===== config.mk =====
export PLATFORM = asap7
export DESIGN_NAME = fifo_wr_ctrl
export DESIGN_NICKNAME = d
export VERILOG_FILES = /design/src/rtl/fifo_wr_ctrl.sv
export SDC_FILE = /design/constraint.sdc
export NUM_CORES = 1
export LEC_CHECK = 0
export BUFFER_PORTS_ARGS = -buffer_cell BUFx4_ASAP7_75t_R
export CORE_ASPECT_RATIO = 1.2
export CORE_MARGIN = 1.5
export CORE_UTILIZATION = 50
export CORNER = WC
export DETAILED_ROUTE_END_ITERATION = 16
export HOLD_SLACK_MARGIN = 10.0
export PLACE_DENSITY = 0.73
export SETUP_SLACK_MARGIN = 5.0
export SLEW_MARGIN = 20
export SYNTH_ARGS = -nofsm -noshare
export SYNTH_HDL_FRONTEND = slang
export SYNTH_SLANG_ARGS = --single-unit

===== constraint.sdc =====
# times in ps, capacitances in fF
create_clock -name w_clk -period 1130 [get_ports w_clk]
set_clock_uncertainty 15 [all_clocks]
set_input_delay 226 -clock w_clk [delete_from_list [all_inputs] [get_ports w_clk]]
set_output_delay 226 -clock w_clk [all_outputs]
set_load 2 [all_outputs]

===== src/rtl/fifo_wr_ctrl.sv =====
// Async FIFO write-side controller: RAM write port, Gray write pointer, full/level/overflow.
// Optional almost-full output wafull is built when FIFO_WR_AFULL_EN is defined.
module fifo_wr_ctrl #(
    parameter int ADDR_WIDTH   = 4,
    parameter int SYNC_STAGES  = 2,
    parameter int AFULL_THRESH = 2
) (
    input  logic                  w_clk,
    input  logic                  w_rst,
    input  logic                  winc,
    input  logic [ADDR_WIDTH:0]   rptr_gray,
    output logic [ADDR_WIDTH-1:0] waddr,
    output logic                  wclken,
    output logic [ADDR_WIDTH:0]   wptr_gray,
    output logic                  wfull,
    output logic [ADDR_WIDTH:0]   wlevel,
    output logic                  wovf
`ifdef FIFO_WR_AFULL_EN
    ,
    output logic                  wafull
`endif
);

    localparam int PW = ADDR_WIDTH + 1;

    logic [PW-1:0] sync_q [SYNC_STAGES];
    logic [PW-1:0] rq_sync;
    logic [PW-1:0] rbin_sync;
    logic [PW-1:0] wbin_q;
    logic [PW-1:0] wbin_d;
    logic [PW-1:0] wgray_q;
    logic [PW-1:0] wgray_d;
    logic [PW-1:0] wlevel_q;
    logic [PW-1:0] wlevel_d;
    logic [PW-1:0] full_cmp;
    logic          wfull_q;
    logic          wfull_d;
    logic          wovf_q;
    logic          wovf_d;

    // Plain flop chain; rptr_gray is never used outside it.
    always_ff @(posedge w_clk or negedge w_rst) begin
        if (!w_rst) begin
            for (int i = 0; i < SYNC_STAGES; i++) begin
                sync_q[i] <= '0;
            end
        end else begin
            sync_q[0] <= rptr_gray;
            for (int i = 1; i < SYNC_STAGES; i++) begin
                sync_q[i] <= sync_q[i-1];
            end
        end
    end

    assign rq_sync = sync_q[SYNC_STAGES-1];

    always_comb begin
        rbin_sync = '0;
        for (int i = 0; i < PW; i++) begin
            rbin_sync[i] = ^(rq_sync >> i);
        end
    end

    // Gated by w_rst so no write escapes while reset is held.
    assign wclken = winc & ~wfull_q & w_rst;

    assign wbin_d   = wbin_q + {{ADDR_WIDTH{1'b0}}, wclken};
    assign wgray_d  = wbin_d ^ (wbin_d >> 1);
    assign full_cmp = {~rq_sync[PW-1:PW-2], rq_sync[PW-3:0]};
    assign wfull_d  = (wgray_d == full_cmp);
    assign wlevel_d = wbin_d - rbin_sync;
    assign wovf_d   = wovf_q | (winc & wfull_q);

    always_ff @(posedge w_clk or negedge w_rst) begin
        if (!w_rst) begin
            wbin_q   <= '0;
            wgray_q  <= '0;
            wfull_q  <= 1'b0;
            wlevel_q <= '0;
            wovf_q   <= 1'b0;
        end else begin
            wbin_q   <= wbin_d;
            wgray_q  <= wgray_d;
            wfull_q  <= wfull_d;
            wlevel_q <= wlevel_d;
            wovf_q   <= wovf_d;
        end
    end

    assign waddr     = wbin_q[ADDR_WIDTH-1:0];
    assign wptr_gray = wgray_q;
    assign wfull     = wfull_q;
    assign wlevel    = wlevel_q;
    assign wovf      = wovf_q;

`ifdef FIFO_WR_AFULL_EN
    localparam logic [PW-1:0] DEPTH = PW'(1) << ADDR_WIDTH;
    localparam logic [PW-1:0] THR   = PW'(AFULL_THRESH);

    logic [PW-1:0] free_d;
    logic          wafull_q;
    logic          wafull_d;

    assign free_d   = DEPTH - wlevel_d;
    assign wafull_d = (free_d <= THR);

    always_ff @(posedge w_clk or negedge w_rst) begin
        if (!w_rst) begin
            wafull_q <= 1'b0;
        end else begin
            wafull_q <= wafull_d;
        end
    end

    assign wafull = wafull_q;
`endif

endmodule


# Word-level counts from Yosys, hierarchy flattened
# Index checks and enable logic that the tools add are counted.
dict set report totals {
  elab_cells 22
  ff_bits 27
}
dict set report op_classes {
  addsub 2
  n_bitwise 7
  n_eq_ne 1
  reduce_logical 5
}
# operator n
set op_table {}
lappend op_table {{5-bit XOR reduction} 5}
lappend op_table {{5-bit by 1-bit adder with 5-bit output} 1}
lappend op_table {{5-bit == test} 1}
lappend op_table {{5-bit subtractor} 1}
lappend op_table {{5-bit by 4-bit XOR with 5-bit output} 1}
lappend op_table {{1-bit bitwise AND} 3}
lappend op_table {{2-bit inverter} 1}
lappend op_table {{1-bit inverter} 1}
lappend op_table {{1-bit bitwise OR} 1}

# Longest topological paths before layout
dict set report depth {
  ltp_word 6
  depth_mapped 12
}

# Worst setup path before layout
# No wires, ideal clock.
dict set report synth_path {
  path_kind {input to register}
  startpoint {in w_rst}
  endpoint {reg wlevel_q[3], in the netlist wlevel[3]}
  path_stages 9
  n_path_buf 0
  path_slack_ps 445.9
  required_time_ps 1080.8
  t_arrival_ps 635.0
  path_cell_list {NAND3x1 > INVx1 > XNOR2x2 > OR2x2 > FAx1 > INVx1 > FAx1 > XNOR2x2 > XNOR2x2}
}
dict set report synth_via {
  elab_chain_cells 3
}
# item line_no
set synth_lines {}
lappend synth_lines {{from (decl)} 9} ;# input logic w_rst,
lappend synth_lines {{1-bit bitwise AND} 65} ;# assign wclken = winc & ~wfull_q & w_rst;
lappend synth_lines {{net wclken} 13} ;# output logic wclken,
lappend synth_lines {{5-bit by 1-bit adder with 5-bit output} 67} ;# assign wbin_d = wbin_q + {{ADDR_WIDTH{1'b0}}, wclken};
lappend synth_lines {{net wbin_d[0]} 30} ;# logic [PW-1:0] wbin_d;
lappend synth_lines {{5-bit subtractor} 71} ;# assign wlevel_d = wbin_d - rbin_sync;
lappend synth_lines {{net wlevel_d[3]} 34} ;# logic [PW-1:0] wlevel_d;
lappend synth_lines {{to (signal assigned)} 85} ;# wlevel_q <= wlevel_d;
lappend synth_lines {{to (decl)} 33} ;# logic [PW-1:0] wlevel_q;
# The timed path passes the listed nets, and every way through them passes these cells.

# Final worst setup path
dict set report layout_path {
  startpoint {in w_rst}
  endpoint {reg wlevel_q[3], in the netlist wlevel[3]}
}
dict set report layout_via {
  elab_chain_cells 3
}
# item line_no
set layout_lines {}
lappend layout_lines {{1-bit bitwise AND} 65}
lappend layout_lines {{5-bit by 1-bit adder with 5-bit output} 67}
lappend layout_lines {{net wbin_d[0]} 30}
lappend layout_lines {{5-bit subtractor} 71}
lappend layout_lines {{net wlevel_d[3]} 34}
# The timed path passes the listed nets, and every way through them passes these cells.

==> flow_summary_export.csv <==
group,metric,value,unit
routing,vias_per_cell,5.107,
outcome,status,"finished, final reports clean",
grt,grt_max_degree,28,
cells_and_area,fin_area,24.14,sq um
placement,postPlaceCellArea,23.93,sq um
critical_path,path_cells,"BUFx4 > NAND3x1 > INVx1 > XNOR2x2 > OR2x2 > FAx1 > INVx1 > FAx1 > XNOR2x2 > XNOR2x2",
power_and_ir_drop,report.power.total,0.0001056,W
power_and_ir_drop,p_int,0.00006743,W
critical_path,cp_common_cell,"XNOR2x2",
critical_path,crit_family,"XOR/XNOR gates",
cts,ctsResizeCount,0,
power_and_ir_drop,p_per_area,4374,nW/um^2
die,start_util,52.80,%
cts,cts.sinks,26,
routing,wirelength,289,um
cells_and_area,multi_input_area,7.844,sq um
die,rows,24,
timing,period_share,69.58,%
cells_and_area,nets,179,
routing,routedWlPerCell,1.344,um
critical_path,max_stage_delay,114,ps
critical_path,cp-end-kind,"flop",
synth,synth_comb_area_leader,"XOR/XNOR gates",
critical_path,cp.arrival,818,ps
synth,synth.top_cell.area_share,51.29,%
critical_path,cp-start-kind,"input port",
routing,drtIter0Drc,12,
cts,clock_path_buffers,2,
placement,gp_congestion,0.4830,
grt,grt_pass1_vias,1102,
synth,avgSynthCellArea,0.1642,sq um
timing,final-hold-violation-count,0,
hold_path,hold_path_class,"reg -> reg",
cells_and_area,fillers,207,
critical_path,worstPathRequired,1161,ps
synth,synthArstFlopShare,100.0,%
timing,setup_viol_count_final,0,
grt,grt_busiest_layer,"M3",
synth,ys_seq_area_share,51.29,%
routing,drc_errors,0,
cts,cts.reportedPaths.clkPinSlew,61,ps
synth,yosys_warnings,1,
cts,h-tree-depth,1,
die,dieArea,84.78,sq um
critical_path,crit_buf_inv,3,
grt,grt.total_usage,4.344,%
power_and_ir_drop,clock_power_share,7.4,%
cts,cts_hold_buf,0,
grt,grt-ovfl-total,0,
timing,slew_viol_final,0,
placement,place_ws,260.9,ps
synth,post-synth-top-count-cell,"INVx1",
power_and_ir_drop,p_sw,0.00003797,W
timing,tightest_slew,186.9,ps
routing,vias,1098,
synth,synth-compound-area-share,13.20,%
synth,synth_xor_xnor_area_share,13.51,%
synth,synth_adder_area_share,2.124,%
cells_and_area,drive_gt1_share,35.93,%
critical_path,worstPathMaxFanout,27,
timing,setup_ws,343.8,ps
synth,yosysUniqueCellTypes,32,
synth,synth_cells,117,
power_and_ir_drop,swShare,35.96,%
cells_and_area,n_antenna_cell,0,
placement,port_buffers,24,
cells_and_area,syn_to_final_growth,25.65,%
synth,ys_ff_latch,26,
cts,cts-buffers-inserted,3,
die,coreArea,36.39,sq um
cts,postCtsSetupBuffers,0,
run,max-cap-violations,0,
die,io_pins,25,
critical_path,crit_type,"in -> reg",
grt,grt_first_pass_wirelength,487,um
power_and_ir_drop,ir_worst_vdd,2.002,mV
cts,clk_latency,72,ps
cells_and_area,regArea,9.856,sq um
routing,dr.pass1.iters,2,
cts,cts_root_buffer,"BUFx2",
grt,m4_usage,1.514,%
synth,syn-cell-area,19.22,sq um
placement,dp_hpwl,241.3,um
routing,ant_nets,0,
die,die_h,9.791,um
power_and_ir_drop,combPwrFrac,58.6,%
timing,grt_setup_unrepaired,"no",
grt,m2_usage,8.628,%
synth,yosysTopAreaCell,"DFFASRHQNx1",
timing,tns,0,ps
die,die_x,8.659,um
synth,synthSimpleGateAreaFrac,11.99,%
power_and_ir_drop,power_frac_seq,34.0,%
power_and_ir_drop,leakage,197.2,nW
cts,cts_tree,"done",
timing,post-route-min-period,786.2,ps
timing,maxSlewHeadroom,41.60,%
synth,yosys-top-cells-count,"INVx1, DFFASRHQNx1, XNOR2x2",
synth,synthFlopType,"DFFASRHQNx1",
grt,m3_usage,9.399,%
synth,post_synth_main_area_contributors,"DFFASRHQNx1, XNOR2x2, INVx1",
critical_path,slowest_stage,"NAND3x1",
timing,fmax,1272,MHz
kinds of logic (layout without fill, tap and decap cells):
kind of cell | after synthesis | count (layout)
other | 1 | 26
buffers and inverters | 30 | 55
AND/OR/NAND/NOR | 23 | 23
AO/OA/AOI/OAI | 19 | 19
XOR/XNOR | 16 | 16
adder cells (fa/ha/maj) | 2 | 2
flip-flops | 26 | 26
worst reg2reg max path, stage by stage, from the launching register on:
cell and delay, ps:
DFFASRHQNx1 127, XOR2x2 78, XNOR2x2 66, INVx2 19, XNOR2x2 63, XNOR2x1 40, OR2x2 45, FAx1 40
INVx1 41, FAx1 49, XNOR2x2 66, XNOR2x2 43
power groups by stage:
stage,sequential [W],combinational [W],clock [W]
after floorplan,0.0000350,0.0000483,0
after global placement,0.0000365,0.0000619,0
after detailed placement,0.0000366,0.0000624,0
after CTS,0.0000360,0.0000627,0.00000804
after global routing,0.0000365,0.0000649,0.00000859
final,0.0000359,0.0000619,0.00000778
final cells by class:
| class | count | area share, % |
|---|---|---|
| timing repair buffer | 24 | 10.14 |
| tap | 48 | 5.797 |
| multi-input combinational | 60 | 32.49 |
| sequential | 26 | 40.82 |
| clock buffer | 3 | 0.9058 |
| inverter | 28 | 5.133 |
| tie | 26 | 4.710 |
layout by cell type (no fill, tap or decap), drive strengths merged, types with 2 or more instances in the layout:
master,n
AO21,4
INV,28
NAND2,3
NAND3,2
DFFASRHQN,26
BUF,27
OA21,3
OR3,4
OR4,2
OA211,3
FA,2
AND4,2
NOR2,4
OR2,3
XOR2,2
TIEHI,26
AND2,2
XNOR2,14
sequential cells by signal (all words and copies together), names as in the netlist:
register / cells
sync_q: 5
wbin_q: 5
wovf: 1
wfull: 1
rq_sync: 5
wlevel: 5
wptr_gray: 4
layer usage:
metal | up-vias | wire length, um
M7 | - | 0
M4 | 12 | 20
M1 | 432 | -
M5 | 0 | 6
M3 | 40 | 154
M2 | 614 | 107
M6 | 0 | 0
final timing paths:
kind,startpoint,cells after the start,slack (ps),endpoint
setup / recovery,w_rst,10,344,wlevel[3]
hold / removal,sync_q[8],1,51,rq_sync[3]
setup reg to reg,rq_sync[4],11,419,wlevel[3]
hold reg to reg,sync_q[8],1,51,rq_sync[3]
max in group asynchronous,w_rst,1,921,rq_sync[1]
min in group asynchronous,w_rst,1,144,wptr_gray[2]
stage by stage:
stage / hold WS [ps] / util, % / cells
global route: 55.10 / 66.35 / 215
CTS: 51.46 / 66.35 / 215
finish: 51.41 / 66.35 / 215
global placement: 52.86 / 65.75 / 212
floorplan: 52.23 / - / 142
detailed placement: 53.51 / 65.75 / 212
No activity file was read; power rests on OpenSTA's default activity.
